File: config.mk
export PLATFORM = asap7
export DESIGN_NAME = hs_therm_counter
export DESIGN_NICKNAME = d
export VERILOG_FILES = /design/src/rtl/hs_counter_pkg.sv /design/src/rtl/hs_req_chan.sv /design/src/rtl/hs_therm_counter.sv
export SDC_FILE = /design/constraint.sdc
export NUM_CORES = 1
export LEC_CHECK = 0
export BUFFER_PORTS_ARGS = -buffer_cell BUFx2_ASAP7_75t_R
export CORE_ASPECT_RATIO = 0.7
export CORE_MARGIN = 1
export CORE_UTILIZATION = 40
export CORNER = TC
export CTS_CLUSTER_DIAMETER = 8
export CTS_CLUSTER_SIZE = 25
export DETAILED_ROUTE_END_ITERATION = 10
export PLACE_DENSITY = 0.68
export RECOVER_POWER = 100
export SKIP_CTS_REPAIR_TIMING = 1
export SLEW_MARGIN = 20
export SYNTH_ARGS = -nofsm -noshare
export SYNTH_HDL_FRONTEND = slang
export SYNTH_SLANG_ARGS = --single-unit
File: constraint.sdc
# times in ps, capacitances in fF
create_clock -name clk -period 1470 [get_ports clk]
set_input_delay 220.5 -clock clk [delete_from_list [all_inputs] [get_ports clk]]
set_output_delay 220.5 -clock clk [all_outputs]
set_load 1 [all_outputs]
File: src/rtl/hs_counter_pkg.sv
// Shared constants, channel state encoding and thermometer-to-binary helper
// for the handshake-driven thermometer counter.
package hs_counter_pkg;

  localparam int MODE_WRAP     = 0;
  localparam int MODE_SATURATE = 1;

  // Widest thermometer the conversion helper accepts.
  localparam int THERM_MAX_W = 64;

  typedef enum logic [1:0] {
    WAIT_LOW = 2'd0,
    IDLE     = 2'd1,
    ACK      = 2'd2
  } chan_state_e;

  // A legal thermometer code is contiguous ones from bit 0, so its
  // population count is its binary value.
  function automatic logic [6:0] therm2bin(input logic [THERM_MAX_W-1:0] therm);
    logic [6:0] n;
    n = '0;
    for (int i = 0; i < THERM_MAX_W; i++) begin
      n = n + 7'(therm[i]);
    end
    return n;
  endfunction

endpackage

File: src/rtl/hs_req_chan.sv
// One 4-phase request channel: synchroniser on the async req, a small FSM
// producing a registered ack and a single-cycle accept strobe.
//
// state    | meaning
// ---------|-----------------------------------------------------------
// WAIT_LOW | waiting for a genuine low on req before arming
// IDLE     | armed; next synchronised high is accepted
// ACK      | accepted, ack high until synchronised req returns low
module hs_req_chan
  import hs_counter_pkg::*;
#(
  parameter int SYNC_STAGES = 2
) (
  input  logic clk,
  input  logic rst_n,
  input  logic req,
  output logic ack,
  output logic accept
);

  logic [SYNC_STAGES-1:0] sync_q, sync_d;
  logic [SYNC_STAGES-1:0] fill_q, fill_d;
  chan_state_e            state_q, state_d;
  logic                   sync_req;
  logic                   sync_vld;

  // fill_q marks when the synchroniser holds real samples rather than reset
  // zeros, so a req held high across reset is never mistaken for a low.
  always_comb begin
    sync_d = {sync_q[SYNC_STAGES-2:0], req};
    fill_d = {fill_q[SYNC_STAGES-2:0], 1'b1};
  end

  assign sync_req = sync_q[SYNC_STAGES-1];
  assign sync_vld = fill_q[SYNC_STAGES-1];

  always_comb begin
    state_d = state_q;
    accept  = 1'b0;
    case (state_q)
      WAIT_LOW: if (sync_vld && !sync_req) state_d = IDLE;
      IDLE: begin
        if (sync_req) begin
          state_d = ACK;
          accept  = 1'b1;
        end
      end
      ACK:      if (!sync_req) state_d = WAIT_LOW;
      default:  state_d = WAIT_LOW;
    endcase
  end

  always_ff @(posedge clk or negedge rst_n) begin
    if (!rst_n) begin
      sync_q  <= '0;
      fill_q  <= '0;
      state_q <= WAIT_LOW;
    end else begin
      sync_q  <= sync_d;
      fill_q  <= fill_d;
      state_q <= state_d;
    end
  end

  assign ack = (state_q == ACK);

endmodule

File: src/rtl/hs_therm_counter.sv
// Up/down thermometer counter stepped by 4-phase inc/dec handshakes, with
// wrap or saturate behaviour at the bounds and registered status flags.
module hs_therm_counter
  import hs_counter_pkg::*;
#(
  parameter int DEPTH       = 10,
  parameter int MODE        = MODE_WRAP,
  parameter int SYNC_STAGES = 2
) (
  input  logic                       clk,
  input  logic                       rstN,
  input  logic                       incReq,
  output logic                       incAck,
  input  logic                       decReq,
  output logic                       decAck,
  input  logic                       clr,
  output logic [DEPTH-1:0]           therm,
  output logic [$clog2(DEPTH+1)-1:0] count,
  output logic                       fin,
  output logic                       wrapPulse,
  output logic                       errPulse
);

  localparam int CW = $clog2(DEPTH + 1);

  logic             inc_acc, dec_acc;
  logic [DEPTH-1:0] therm_q, therm_d;
  logic [CW-1:0]    count_q, count_d;
  logic             fin_q, fin_d;
  logic             wrap_q, wrap_d;
  logic             err_q, err_d;

  hs_req_chan #(.SYNC_STAGES(SYNC_STAGES)) u_inc_chan (
    .clk    (clk),
    .rst_n  (rstN),
    .req    (incReq),
    .ack    (incAck),
    .accept (inc_acc)
  );

  hs_req_chan #(.SYNC_STAGES(SYNC_STAGES)) u_dec_chan (
    .clk    (clk),
    .rst_n  (rstN),
    .req    (decReq),
    .ack    (decAck),
    .accept (dec_acc)
  );

  always_comb begin
    therm_d = therm_q;
    wrap_d  = 1'b0;
    err_d   = 1'b0;
    if (clr) begin
      therm_d = '0;
    end else if (inc_acc && dec_acc) begin
      therm_d = therm_q;
    end else if (inc_acc) begin
      if (therm_q[DEPTH-1]) begin
        if (MODE == MODE_WRAP) begin
          therm_d = '0;
          wrap_d  = 1'b1;
        end else begin
          err_d   = 1'b1;
        end
      end else begin
        therm_d = {therm_q[DEPTH-2:0], 1'b1};
      end
    end else if (dec_acc) begin
      if (!therm_q[0]) begin
        if (MODE == MODE_WRAP) begin
          therm_d = '1;
          wrap_d  = 1'b1;
        end else begin
          err_d   = 1'b1;
        end
      end else begin
        therm_d = {1'b0, therm_q[DEPTH-1:1]};
      end
    end
    // count and fin come from the same next value so they never lag therm
    count_d = CW'(therm2bin(THERM_MAX_W'(therm_d)));
    fin_d   = therm_d[DEPTH-1];
  end

  always_ff @(posedge clk or negedge rstN) begin
    if (!rstN) begin
      therm_q <= '0;
      count_q <= '0;
      fin_q   <= 1'b0;
      wrap_q  <= 1'b0;
      err_q   <= 1'b0;
    end else begin
      therm_q <= therm_d;
      count_q <= count_d;
      fin_q   <= fin_d;
      wrap_q  <= wrap_d;
      err_q   <= err_d;
    end
  end

  assign therm     = therm_q;
  assign count     = count_q;
  assign fin       = fin_q;
  assign wrapPulse = wrap_q;
  assign errPulse  = err_q;

  therm_legal_a: assert property (@(posedge clk) disable iff (!rstN)
    (therm_q & (therm_q + DEPTH'(1))) == '0);

endmodule
File: asap7_excerpts/config.mk
# Excerpt of asap7/config.mk
# A value set with ?= is a default, which the design's own settings replace.
export DONT_USE_CELLS          = *x1p*_ASAP7* *xp*_ASAP7*
export DONT_USE_CELLS          += SDF* ICG*
export IO_PLACER_H             ?= M4
export IO_PLACER_V             ?= M5
export MIN_ROUTING_LAYER       ?= M2
export MIN_CLK_ROUTING_LAYER   ?= M4
export MAX_ROUTING_LAYER       ?= M7
File: asap7_excerpts/tech.lef
# Excerpt of asap7/lef/asap7_tech_1x_201209.lef
LAYER M2
  TYPE ROUTING ;
  DIRECTION HORIZONTAL ;
  WIDTH 0.018 ;
  PITCH 0.045 0.036 ;
END M2
LAYER M3
  TYPE ROUTING ;
  DIRECTION VERTICAL ;
  PITCH 0.036 ;
  WIDTH 0.018 ;
END M3
LAYER M4
  TYPE ROUTING ;
  DIRECTION HORIZONTAL ;
  PITCH 0.048 ;
  WIDTH 0.024 ;
END M4
LAYER M5
  TYPE ROUTING ;
  DIRECTION VERTICAL ;
  PITCH 0.048 ;
  WIDTH 0.024 ;
END M5
LAYER M6
  TYPE ROUTING ;
  DIRECTION HORIZONTAL ;
  PITCH 0.064 ;
  WIDTH 0.032 ;
END M6
LAYER M7
  TYPE ROUTING ;
  DIRECTION VERTICAL ;
  PITCH 0.064 ;
  WIDTH 0.032 ;
  TYPE ROUTING ;
  DIRECTION VERTICAL ;
END M7
# Excerpt of asap7/lef/asap7sc7p5t_28_R_1x_220121a.lef
SITE asap7sc7p5t
  CLASS CORE ;
  SIZE 0.054 BY 0.270 ;
END asap7sc7p5t
File: asap7_excerpts/setRC.tcl
# Excerpt of asap7/setRC.tcl
# kohm/um and fF/um, for estimates until the routed wires are extracted.
set_layer_rc -layer M2 -resistance 4.62311E-02 -capacitance 1.84542E-01
set_layer_rc -layer M3 -resistance 3.63251E-02 -capacitance 1.53955E-01
set_layer_rc -layer M4 -resistance 2.03083E-02 -capacitance 1.89434E-01
set_layer_rc -layer M5 -resistance 1.93005E-02 -capacitance 1.71593E-01
set_layer_rc -layer M6 -resistance 1.18619E-02 -capacitance 1.76146E-01
set_layer_rc -layer M7 -resistance 1.25311E-02 -capacitance 1.47030E-01
set_wire_rc -signal -resistance 3.23151E-02 -capacitance 1.73323E-01
set_wire_rc -clock -resistance 5.13971E-02 -capacitance 1.44549E-01
File: asap7_excerpts/cells.lib
/* An excerpt, not the whole library; the values are those that the flow read. Cells: for some kinds
   of gate, the type with the most total area after synthesis of run 1. It also covers part of the
   worst setup path after synthesis of run 1. Delay tables are given for some arcs of that path.
   Where several tables fit an arc's edges, the slowest sets its delay; tables that set no delay on
   this path are left out. All files have the units and conditions of the first. Other cells,
   attributes and tables are omitted. */
/* asap7/lib/NLDM/asap7sc7p5t_AO_RVT_TT_nldm_211120.lib.gz */
library (asap7sc7p5t_AO_RVT_TT_nldm_211120) {
  delay_model : table_lookup;
  capacitive_load_unit (1,ff);
  leakage_power_unit : "1pW";
  time_unit : "1ps";
  voltage_unit : "1V";
  nom_temperature : 25;
  nom_voltage : 0.7;
  operating_conditions (PVT_0P7V_25C) {
    process : 1;
    temperature : 25;
    voltage : 0.7;
  }
  cell (AOI211x1_ASAP7_75t_R) {
    area : 0.17496;
    leakage_power () {
      value : 89.8689;
    }
    pin (Y) {
      direction : output;
      function : "(!A1 * !B * !C) + (!A2 * !B * !C)";
      max_capacitance : 46.08;
    }
    pin (A1) {
      direction : input;
      capacitance : 0.821352;
    }
    pin (A2) {
      direction : input;
      capacitance : 0.905058;
    }
    pin (B) {
      direction : input;
      capacitance : 0.880672;
    }
    pin (C) {
      direction : input;
      capacitance : 0.96419;
    }
  }
}
/* asap7/lib/NLDM/asap7sc7p5t_INVBUF_RVT_TT_nldm_220122.lib.gz */
library (asap7sc7p5t_INVBUF_RVT_TT_nldm_211120) {
  cell (INVx1_ASAP7_75t_R) {
    area : 0.04374;
    leakage_power () {
      value : 51.1588;
    }
    pin (Y) {
      direction : output;
      function : "!A";
      max_capacitance : 46.08;
    }
    pin (A) {
      direction : input;
      capacitance : 0.619928;
    }
  }
}
/* asap7/lib/NLDM/asap7sc7p5t_SEQ_RVT_TT_nldm_220123.lib */
library (asap7sc7p5t_SEQ_RVT_TT_nldm_220123) {
  cell (DFFASRHQNx1_ASAP7_75t_R) {
    area : 0.37908;
    leakage_power () {
      value : 288.555;
    }
    pin (QN) {
      direction : output;
      function : "IQN";
      max_capacitance : 46.08;
    }
    pin (CLK) {
      direction : input;
      capacitance : 0.462899;
    }
    pin (D) {
      direction : input;
      capacitance : 0.561679;
    }
    pin (RESETN) {
      direction : input;
      capacitance : 0.73979;
    }
    pin (SETN) {
      direction : input;
      capacitance : 1.07945;
    }
    ff (IQN,IQNN) {
      clear : "!SETN";
      clocked_on : "CLK";
      next_state : "!D";
      preset : "!RESETN";
    }
  }
}
/* asap7/lib/NLDM/asap7sc7p5t_SIMPLE_RVT_TT_nldm_211120.lib.gz */
library (asap7sc7p5t_SIMPLE_RVT_TT_nldm_211120) {
  lu_table_template (delay_template_7x7_x1) {
    variable_1 : input_net_transition;
    variable_2 : total_output_net_capacitance;
  }
  cell (AND2x2_ASAP7_75t_R) {
    area : 0.08748;
    pin (Y) {
      direction : output;
      function : "(A * B)";
      max_capacitance : 92.16;
      timing () {
        related_pin : "A";
        timing_sense : positive_unate;
        timing_type : combinational;
        cell_rise (delay_template_7x7_x1) {
          index_1 ("5, 10, 20, 40, 80, 160, 320");
          index_2 ("1.44, 2.88, 5.76, 11.52, 23.04, 46.08, 92.16");
          values ( \
            "19.6216, 23.2398, 29.5261, 41.2692, 64.2117, 109.877, 201.055", \
            "20.8447, 24.452, 30.7625, 42.4974, 65.4453, 111.108, 202.296", \
            "23.1758, 26.7769, 33.0713, 44.8158, 67.7661, 113.436, 204.627", \
            "27.0086, 30.6699, 37.0588, 48.8393, 71.7961, 117.465, 208.665", \
            "32.5151, 36.3332, 42.7729, 54.6231, 77.6868, 123.309, 214.527", \
            "39.8193, 43.8073, 50.371, 62.3047, 85.3801, 131.204, 222.435", \
            "48.5292, 52.9211, 59.8554, 71.9447, 95.0165, 140.764, 232.079" \
          );
        }
      }
    }
    pin (A) {
      direction : input;
      capacitance : 0.483326;
    }
    pin (B) {
      direction : input;
      capacitance : 0.526322;
    }
  }
  cell (FAx1_ASAP7_75t_R) {
    area : 0.20412;
    pin (CON) {
      direction : output;
      function : "(!A * !B) + (!A * !CI) + (!B * !CI)";
      max_capacitance : 46.08;
      timing () {
        related_pin : "CI";
        timing_sense : negative_unate;
        timing_type : combinational;
        when : "(A * !B)";
        cell_fall (delay_template_7x7_x1) {
          index_1 ("5, 10, 20, 40, 80, 160, 320");
          index_2 ("0.72, 1.44, 2.88, 5.76, 11.52, 23.04, 46.08");
          values ( \
            "14.1164, 18.3907, 26.7797, 43.4338, 76.6163, 142.876, 275.386", \
            "15.781, 20.0678, 28.4641, 45.1133, 78.242, 144.532, 277.067", \
            "18.8853, 23.1991, 31.6901, 48.2413, 81.5051, 147.708, 280.161", \
            "24.4416, 29.6789, 38.1638, 54.9147, 88.1026, 154.165, 286.558", \
            "31.9266, 38.7484, 50.0536, 68.5818, 101.608, 168.002, 300.428", \
            "41.321, 50.6733, 65.5858, 90.7151, 128.481, 194.464, 326.891", \
            "53.2781, 65.7191, 86.0098, 119.375, 171.071, 249.173, 382.006" \
          );
        }
      }
    }
    pin (SN) {
      direction : output;
      function : "(A * B * !CI) + (A * !B * CI) + (!A * B * CI) + (!A * !B * !CI)";
      max_capacitance : 46.08;
    }
    pin (A) {
      direction : input;
      capacitance : 1.82696;
    }
    pin (B) {
      direction : input;
      capacitance : 1.99671;
    }
    pin (CI) {
      direction : input;
      capacitance : 1.49446;
    }
  }
  cell (XOR2x2_ASAP7_75t_R) {
    area : 0.16038;
    pin (Y) {
      direction : output;
      function : "(A * !B) + (!A * B)";
      max_capacitance : 92.16;
      timing () {
        related_pin : "A";
        timing_sense : negative_unate;
        timing_type : combinational;
        when : "B";
        cell_rise (delay_template_7x7_x1) {
          index_1 ("5, 10, 20, 40, 80, 160, 320");
          index_2 ("1.44, 2.88, 5.76, 11.52, 23.04, 46.08, 92.16");
          values ( \
            "32.1664, 35.9781, 42.4961, 54.3811, 77.389, 123.055, 214.219", \
            "33.7981, 37.603, 44.1245, 56.008, 79.0165, 124.686, 215.851", \
            "37.0541, 40.8184, 47.3287, 59.2474, 82.2672, 127.932, 219.091", \
            "42.2355, 46.0374, 52.5525, 64.4496, 87.4534, 133.127, 224.293", \
            "49.7168, 53.4988, 60.0022, 71.8853, 94.9062, 140.581, 231.742", \
            "60.4818, 64.2792, 70.7983, 82.6947, 105.759, 151.316, 242.581", \
            "75.8531, 79.6903, 86.2592, 98.2232, 121.258, 166.924, 257.978" \
          );
        }
      }
    }
    pin (A) {
      direction : input;
      capacitance : 0.920837;
    }
    pin (B) {
      direction : input;
      capacitance : 0.972031;
    }
  }
}
== Use of the excerpt's cells after synthesis of run 1 ==
{| class="wikitable"
|+ Cells by type
! library cell !! number !! total area (µm²)
|-
| DFFASRHQNx1 || 25 || 9.477
|-
| INVx1 || 34 || 1.487
|-
| AOI211x1 || 7 || 1.225
|-
| FAx1 || 6 || 1.225
|-
| AND2x2 || 8 || 0.700
|-
| XOR2x2 || 1 || 0.160
|-
| types not in the excerpt (21) || 63 || 6.124
|-
| all cells || 144 || 20.397
|}

== Slew, load and delay along the worst setup path after synthesis of run 1 ==
OpenSTA, ideal clock, no wires.

* Path kind: input port to flip-flop
* Arrival at the input port: 220.5 ps

{| class="wikitable"
|+ Arcs
! library cell !! timing arc !! edges !! input slew (ps) !! fanout !! load (fF) !! arc delay (ps) !! arrival at the output (ps)
|-
| BUFx4f || A->Y || fall->fall || 0.0 || 9 || 8.50 || 21.3 || 241.8
|-
| INVx1 || A->Y || fall->rise || 18.8 || 3 || 1.74 || 16.1 || 257.9
|-
| AND4x1 || A->Y || rise->rise || 19.9 || 2 || 2.38 || 38.8 || 296.7
|-
| FAx1 || A->SN || rise->fall || 28.8 || 1 || 0.62 || 42.4 || 339.1
|-
| INVx1 || A->Y || fall->rise || 27.7 || 1 || 2.00 || 19.9 || 359.0
|-
| FAx1 || B->SN || rise->fall || 24.2 || 1 || 0.62 || 40.5 || 399.5
|-
| INVx1 || A->Y || fall->rise || 28.2 || 1 || 1.49 || 17.7 || 417.3
|-
| FAx1 || CI->SN || rise->fall || 20.5 || 2 || 2.14 || 68.2 || 485.5
|-
| INVx1 || A->Y || fall->rise || 52.9 || 1 || 0.48 || 15.6 || 501.1
|-
| AND2x2 || A->Y || rise->rise || 17.5 || 1 || 1.49 || 22.7 || 523.8
|-
| FAx1 || CI->CON || rise->fall || 13.0 || 2 || 1.92 || 23.8 || 547.6
|-
| XOR2x2 || A->Y || fall->rise || 38.0 || 1 || 0.56 || 39.4 || 587.0
|}

* Arrival time: 587.0 ps
* Required time: 1,451.0 ps
* Slack: 864.0 ps

==> out/metrics.yaml, run 1 <==
synthesis:
  synth_top_area_share_pct: 46.5
  synth_cell_types: 27
  synthArstFlopShare_pct: 100
  ys_seq_area_share_pct: 46.5
  syn_inst: 144
  synth_most_common_cell: "INVx1"
  ys_top_cells_by_area: "DFFASRHQNx1, INVx1, AOI211x1"
  synth_common_cells: "INVx1, DFFASRHQNx1, OR3x1"
  synth-seq-cells: 25
  synth_largest_area_cell: "DFFASRHQNx1"
  syn_area_um2: 20.4
  yosysWarnings: 1
  synthFlopType: "DFFASRHQNx1"
  syn_area_per_cell_um2: 0.142
sta:
  maxSlewHeadroom_pct: 66.1
  setup_tns_ps: 0
  worst_pin_slew_ps: 108
  rsz0062_at_grt: "false"
  clock_skew_ps: 4.56
  final_max_slew_viol_count: 0
  max_freq_mhz: 1680
  min_period_ps: 594
  period_share_pct: 40.4
  hold_violations: 0
  setup_violations: 0
place:
  dp_hpwl_um: 290
  numPortBuffers: 22
  dpl-instance-area_um2: 23.8
  place_inst: 226
  place_congestion: 0.507
cts:
  clock_latency_ps: 51
  cts_max_level: 1
  cts_made_buffers: 3
  cts.path.max_buffers: 2
  clk_pin_slew_ps: 44
  cts_tree: "built"
  clock_sinks: 25
  cts-root-buf: "BUFx2"
route:
  drtAntennaViolNets: 0
  routed_via_density: 6.08
  drc_errors: 0
  drt-initial-drc-count: 47
  drt-total-wl_um: 378
  drt-wirelength-per-cell_um: 1.64
  firstDrtPassIters: 3
  dr_total_vias: 1398
die:
  initial_core_util_pct: 42.4
  fp.dieH_um: 7.98
  core_um2: 48.1
  die_w_um: 10.5
  rows: 21
  io_pins: 24
  die-area_um2: 84.0
layout:
  finalInstanceArea_um2: 24.1
  diodes: 0
  drive_gt1_share_pct: 27.7
  fin_cells: 230
  area_delta_synth_final_pct: 18.2
  nets: 200
global_routing:
  grt_pass1_vias: 1350
  grt_start_max_net_pins: 26
  grt-ovfl-total: 0
  grt_util_all_layers_pct: 6.15
  grt_pass1_wl_um: 645
worst_setup_path:
  cp-start-kind: "input pin"
  cp_slowest_cell: "FAx1"
  path_buf_inv: 5
  crit_fanout: 9
  critical_path.top_delay_family: "adder cells"
  crit_path_max_incr_delay_ps: 73
  crit_type: "input pin to flip-flop"
  cp_cell_sequence: "BUFx2 > INVx1 > AND4x1 > FAx1 > INVx1 > FAx1 > INVx1 > FAx1 > INVx1 > AND2x2 > FAx1 > XOR2x2"
  r2r_cells: 14
  arrival_ps: 630
  endpoint_kind: "flip-flop"
  required_ps: 1506
  cp_num_cells: 12
power_and_ir_drop:
  vdd_drop_max_mv: 0.558
  p_per_area_mw_per_mm2: 1980
  total_power_uw: 47.7
  power.leakage_uw: 0.0153
status:
  run_status: "completed"
job:
  drv_cap: 0
min_path:
  hold_path.class: "flip-flop to flip-flop"
  whs_path_depth: 1
-- routing by layer --
layer | GRT usage, % | vias up | wire [µm]
M2 | 14.6 | 781 | 148
M1 | - | 511 | -
M7 | 0 | - | 0
M6 | 0 | 0 | 0
M4 | 2.60 | 10 | 47
M5 | 1.30 | 0 | 11
M3 | 11.6 | 96 | 171
-- cells in the final DEF (no fill, tap or decap), types with 2 or more instances in the layout --
master / netlist / final
FAx1: 6 / 6
OR3x1: 11 / 11
AND2x2: 8 / 8
TIEHIx1: 1 / 26
DFFASRHQNx1: 25 / 25
OR4x1: 2 / 2
NAND2x1: 2 / 2
OA21x2: 5 / 5
INVx1: 34 / 36
BUFx2: 6 / 25
AO21x1: 6 / 6
AOI211x1: 7 / 7
AND3x1: 8 / 8
OA211x2: 10 / 10
-- final timing paths --
| path | start | endpoint | slack, ps |
|---|---|---|---|
| setup / recovery | clr | count[2] | 876 |
| hold / removal | u_dec_chan.sync_q[0] | u_dec_chan.sync_q[1] | 41 |
| setup reg to reg | u_inc_chan.sync_q[1] | count[2] | 878 |
| hold reg to reg | u_dec_chan.sync_q[0] | u_dec_chan.sync_q[1] | 41 |
| max in group asynchronous | rstN | u_dec_chan.sync_q[0] | 1265 |
| min in group asynchronous | rstN | count[2] | 178 |
-- kinds of logic (layout without fill, tap and decap cells) --
kind of cell | after synthesis | count (layout) | share of synthesized area (%)
buffers and inverters | 43 | 62 | 10.8
adders and majority gates | 6 | 6 | 6.00
AOI/OAI and AO/OA | 30 | 30 | 17.9
and+or+nand+nor | 35 | 35 | 15.9
xor gates and xnor gates | 3 | 3 | 2.43
other | 2 | 27 | 0.429
DFF | 25 | 25 | 46.5
-- final cells by class --
class                           count  area (µm²)
Multi-Input combinational cell     74        8.63
Fill cell                         271        24.0
Tie cell                           27        1.18
Inverter                           36        1.57
Sequential cell                    25        9.48
Timing Repair Buffer               22        1.60
Clock buffer                        4       0.423
Tap cell                           42        1.22
-- power by group --
part | total [µW] | switching [µW] | internal (µW)
Clock | 11.2 | 6.26 | 4.97
Sequential | 18.8 | 1.61 | 17.2
Combinational | 17.6 | 9.78 | 7.83
Total | 47.7 | 17.6 | 30.0
-- sequential cells by signal (all words and copies together), names as in the netlist --
signal,flops
u_dec_chan.state_q,2
fin,1
wrapPulse,1
u_inc_chan.state_q,2
u_dec_chan.sync_q,2
u_dec_chan.fill_q,2
count,4
u_inc_chan.sync_q,2
therm,9
-- through the flow --
stage | hold WS, ps | worst slack, ps | utilization, %
2_1_floorplan | 46.6 | 864 | -
3_3_place_gp | 46.9 | 831 | 49.4
3_5_place_dp | 47.5 | 820 | 49.4
4_1_cts | 42.9 | 874 | 50.3
5_1_grt | 40.0 | 850 | 50.2
6_report | 41.3 | 876 | 50.2
Note: power is estimated with default switching activity, not from simulation.
==> run 2: changes to the inputs <==
- PLACE_DENSITY: 0.68 -> 0.7
- clock period: 1470 -> 500 ps (I/O delays scaled with it)
==> run 2 against run 1 <==
The run now ends with setup timing unresolved. Largest power group is now combinational logic. Clock-buffer cell count is the same. Global-route usage rose by 0.071 points. Core utilization rose by 5.7 points.
==> out/metrics.yaml, run 2 (same netlist as run 1, synthesis figures left out) <==
global_routing:
  grt_pass1_vias: 1381
  grt_util_all_layers_pct: 6.22
  grt_pass1_wl_um: 657
  grt_start_max_net_pins: 26
  grt-ovfl-total: 0
worst_setup_path:
  cp_slowest_cell: "DFFASRHQNx1"
  cp_cell_sequence: "INVx1 > AND3x4 > BUFx3 > AND3x1 > AO21x1 > AOI211x1 > FAx1 > INVx1 > FAx1 > INVx1 > FAx1 > INVx1 > AND2x2 > FAx1 > BUFx3 > NOR2x1"
  r2r-start: "u_dec_chan.state_q[0]"
  required_ps: 532
  r2r_cells: 16
  ff2ff_setup_slack_ps: -25
  r2r-end: "count[3]"
  arrival_ps: 557
  cp-start-kind: "flip-flop"
  endpoint_kind: "flip-flop"
  crit_type: "flip-flop to flip-flop"
  crit_path_max_incr_delay_ps: 72
  crit_fanout: 12
route:
  drt-total-wl_um: 408
  drt-wirelength-per-cell_um: 1.56
  drc_errors: 0
  firstDrtPassIters: 2
  routed_via_density: 6.02
  drtAntennaViolNets: 0
  drt-initial-drc-count: 46
  dr_total_vias: 1578
status:
  violations: "setup timing"
  run_status: "finished with violations"
layout:
  final_cell_mix: "INVx1, BUFx2, BUFx3"
  drive_gt1_share_pct: 40.0
  diodes: 0
  fin_cells: 262
  finalInstanceArea_um2: 26.8
  nets: 232
  final_common_cell: "INVx1"
  largest_reg_flops: 9
  area_delta_synth_final_pct: 31.6
place:
  numPortBuffers: 22
  dp_slack_ps: -32.5
  place_congestion: 0.545
  dp_hpwl_um: 313
  dpl-instance-area_um2: 26.0
  place_inst: 251
power_and_ir_drop:
  p_per_area_mw_per_mm2: 5360
  power.leakage_uw: 0.0202
  vdd_drop_max_mv: 1.67
cts:
  clock_sinks: 25
  cts_max_level: 1
  clock_latency_ps: 50
  cts_tree: "built"
  clk_pin_slew_ps: 41
  cts.path.max_buffers: 2
  cts_made_buffers: 3
  cts-root-buf: "BUFx2"
sta:
  setup_violations: 3
  hold_violations: 0
  worst_pin_slew_ps: 111
  maxSlewHeadroom_pct: 65.2
  period_share_pct: 105
  holdWs_ps: 17.0
  final_max_slew_viol_count: 0
  finalWorstSetupSlack_ps: -24.7
  clock_skew_ps: 4.66
  rsz0062_at_grt: "true"
  max_freq_mhz: 1910
  min_period_ps: 525
die:
  rows: 21
  io_pins: 24
  initial_core_util_pct: 42.4
  core_um2: 48.1
  fp.dieH_um: 7.98
  die_w_um: 10.5
  die-area_um2: 84.0
min_path:
  holdPathEnd: "u_inc_chan.sync_q[0]"
  whs_path_depth: 1
  hold_start: "incReq"
  hold_path.class: "input pin to flip-flop"
job:
  drv_cap: 0
-- run 2: worst max path at each step --
stage	startpoint	to	slack [ps]	depth (start not counted)
after floorplan	u_inc_chan.state_q[1]	count[2]	-41	15
after global placement	u_dec_chan.state_q[1]	count[1]	-28	13
after detailed placement	u_dec_chan.state_q[1]	count[2]	-33	13
after CTS	u_dec_chan.state_q[1]	count[2]	-42	13
after global routing	u_inc_chan.state_q[1]	count[3]	-49	15
final	u_dec_chan.state_q[0]	count[3]	-25	16
-- run 2: critical path, delay by kind of cell, from the launching register on --
family / cells / cell delay [ps]
and+or+nand+nor: 4 / 95
adders and majority gates: 4 / 170
DFF: 1 / 72
AOI/OAI and AO/OA: 2 / 43
buffers and inverters: 6 / 124
-- run 2: power by group --
part | switching (µW) | internal (µW) | total [µW]
sequential | 4.49 | 50.6 | 55.1
combinational | 31.4 | 31.7 | 63.2
clock | 17.3 | 8.20 | 25.5
-- run 2: layout make-up --
cell class                 instances  area [µm²]
clock buffer                       4       0.292
timing repair buffer              54        4.36
multi-input combinational         74        8.66
sequential                        25        9.48
inverter                          36        1.65
fill                             277        21.2
tie                               27        1.18
tap                               42        1.22
-- run 2: per-layer routing --
metal | GRT usage (%) | share of wire [%] | wire length, µm
M7 | 0 | 0 | 0
M3 | 11.1 | 46 | 187
M2 | 15.1 | 39 | 158
M4 | 2.94 | 13 | 51
M6 | 0 | 0 | 0
M5 | 1.46 | 2.5 | 10
-- run 2: through the flow --
| stage | TNS (ps) | power, µW | util (%) |
|---|---|---|---|
| floorplan | -98.9 | 98.3 | - |
| global placement | -66.9 | 118 | 54.0 |
| detailed placement | -80.0 | 118 | 54.0 |
| CTS | -102 | 144 | 54.6 |
| global route | -138 | 150 | 55.8 |
| finish | -68.7 | 144 | 55.8 |
==> run 3: changes to the inputs <==
- TNS_END_PERCENT: default -> 50
==> run 3 against run 2 <==
The run still ends with setup timing unresolved. Sequential share of layout area increased by 0.33 points. Flip-flop and latch count unchanged. Critical path type unchanged. Core utilization decreased by 0.52 points. Clock skew increased by 0.49 ps. Non-clock buffer count decreased by 4. Hold slack got worse by 3.4 ps. First-iteration DRC count decreased by 22%.
==> out/metrics.yaml, run 3 (same netlist as run 1, synthesis figures left out) <==
status:
  run_status: "finished with violations"
  violations: "setup timing"
sta:
  max_freq_mhz: 1860
  hold_violations: 0
  worst_pin_slew_ps: 111
  setup_violations: 3
  period_share_pct: 107
  rsz0062_at_grt: "true"
  setup_tns_ps: -106
  finalWorstSetupSlack_ps: -37.4
  final_max_slew_viol_count: 0
  min_period_ps: 537
  clock_skew_ps: 5.14
  maxSlewHeadroom_pct: 65.3
die:
  rows: 21
  core_um2: 48.1
  io_pins: 24
  die_w_um: 10.5
  fp.dieH_um: 7.98
  die-area_um2: 84.0
  initial_core_util_pct: 42.4
layout:
  nets: 228
  final_cell_mix: "INVx1, BUFx2, TIEHIx1"
  drive_gt1_share_pct: 38.0
  area_delta_synth_final_pct: 30.4
  diodes: 0
  final_common_cell: "INVx1"
  fin_util_pct: 55.3
  largest_reg_flops: 9
worst_setup_path:
  cp_cell_sequence: "INVx1 > OR3x1 > OR3x1 > OA211x2 > AOI211x1 > FAx1 > INVx1 > FAx1 > INVx1 > FAx1 > INVx1 > AND2x2 > FAx1 > BUFx3 > NOR2x1"
  cp-start-kind: "flip-flop"
  path_buf_inv: 5
  critical_path.top_delay_family: "adder cells"
  required_ps: 538
  cp_slowest_cell: "DFFASRHQNx1"
  crit_path_max_incr_delay_ps: 75
  crit_type: "flip-flop to flip-flop"
  endpoint_kind: "flip-flop"
  crit_fanout: 4
  arrival_ps: 576
global_routing:
  grt_util_all_layers_pct: 6.00
  grt_start_max_net_pins: 26
  grt-ovfl-total: 0
  grt_pass1_wl_um: 634
  grt_pass1_vias: 1319
route:
  drt-total-wl_um: 384
  drt-wirelength-per-cell_um: 1.49
  route.m4.wl_um: 52
  drc_errors: 0
  wl_m3_um: 166
  drtAntennaViolNets: 0
  dr_total_vias: 1480
  firstDrtPassIters: 4
  m2Wirelength_um: 155
  routed_via_density: 5.74
  drt-initial-drc-count: 36
power_and_ir_drop:
  power.leakage_uw: 0.0198
  vdd_drop_max_mv: 2.12
  p_switching_uw: 56.1
  p_per_area_mw_per_mm2: 5610
  pwr-share-clk_pct: 18.0
  seq_power_share_pct: 36.9
  p_comb_share_pct: 45.2
  sw_frac_of_total_pct: 37.6
  total_power_uw: 149
  p_int_uw: 93.1
place:
  place_congestion: 0.534
  numPortBuffers: 22
  dp_hpwl_um: 301
  dp_slack_ps: -37.8
cts:
  cts_tree: "built"
  cts-root-buf: "BUFx2"
  clock_sinks: 25
  clock_latency_ps: 52
  cts_made_buffers: 3
  cts_max_level: 1
  clk_pin_slew_ps: 47
  cts.path.max_buffers: 2
job:
  drv_cap: 0
min_path:
  hold_path.class: "input pin to flip-flop"
## run 3: changes by cell type in the layout (fill, tap and decap cells not counted), sizes merged
cell	change
INV	+1
BUF	-5
## run 3: cell type report
cell class	instances	area, µm²
Tie cell	27	1.18
Inverter	36	1.65
Timing Repair Buffer	50	4.13
Tap cell	42	1.22
Clock inverter	1	0.0875
Fill cell	260	21.5
Multi-Input combinational cell	74	8.63
Sequential cell	25	9.48
Clock buffer	3	0.219
## run 3: power by group through the flow
| stage | sequential, µW | clock [µW] | combinational (µW) |
|---|---|---|---|
| final | 55.0 | 26.8 | 67.4 |
| after global routing | 55.4 | 28.7 | 71.2 |
| after global placement | 56.6 | 0 | 61.2 |
| after detailed placement | 56.7 | 0 | 61.3 |
| after CTS | 55.1 | 27.1 | 61.7 |
| after floorplan | 56.5 | 0 | 41.8 |
## run 3: through the flow
step                hold WS [ps]  cell area [µm²]  instances
floorplan                   46.6             21.5        169
global placement            46.8             25.8        249
detailed placement          47.4             25.8        249
CTS                         12.7             26.1        253
global route                9.42             26.6        258
finish                      13.6             26.6        258
## run 3: final timing paths
path                                       start                    to  slack, ps  cells past startpoint
setup / recovery           u_inc_chan.state_q[1]              count[3]        -37                     15
hold / removal                            incReq  u_inc_chan.sync_q[0]         14                      1
setup reg to reg           u_inc_chan.state_q[1]              count[3]        -37                     15
hold reg to reg             u_dec_chan.sync_q[0]  u_dec_chan.sync_q[1]         42                      1
max in group asynchronous                   rstN              therm[2]        441                      1
min in group asynchronous                   rstN             wrapPulse         31                      1
## run 3: per-layer routing
layer  track usage [%]  part of all wire [%]
M6                   0                     0
M2                14.9                    40
M7                   0                     0
M4                2.41                    14
M5                1.30                   2.3
M3                10.8                    43
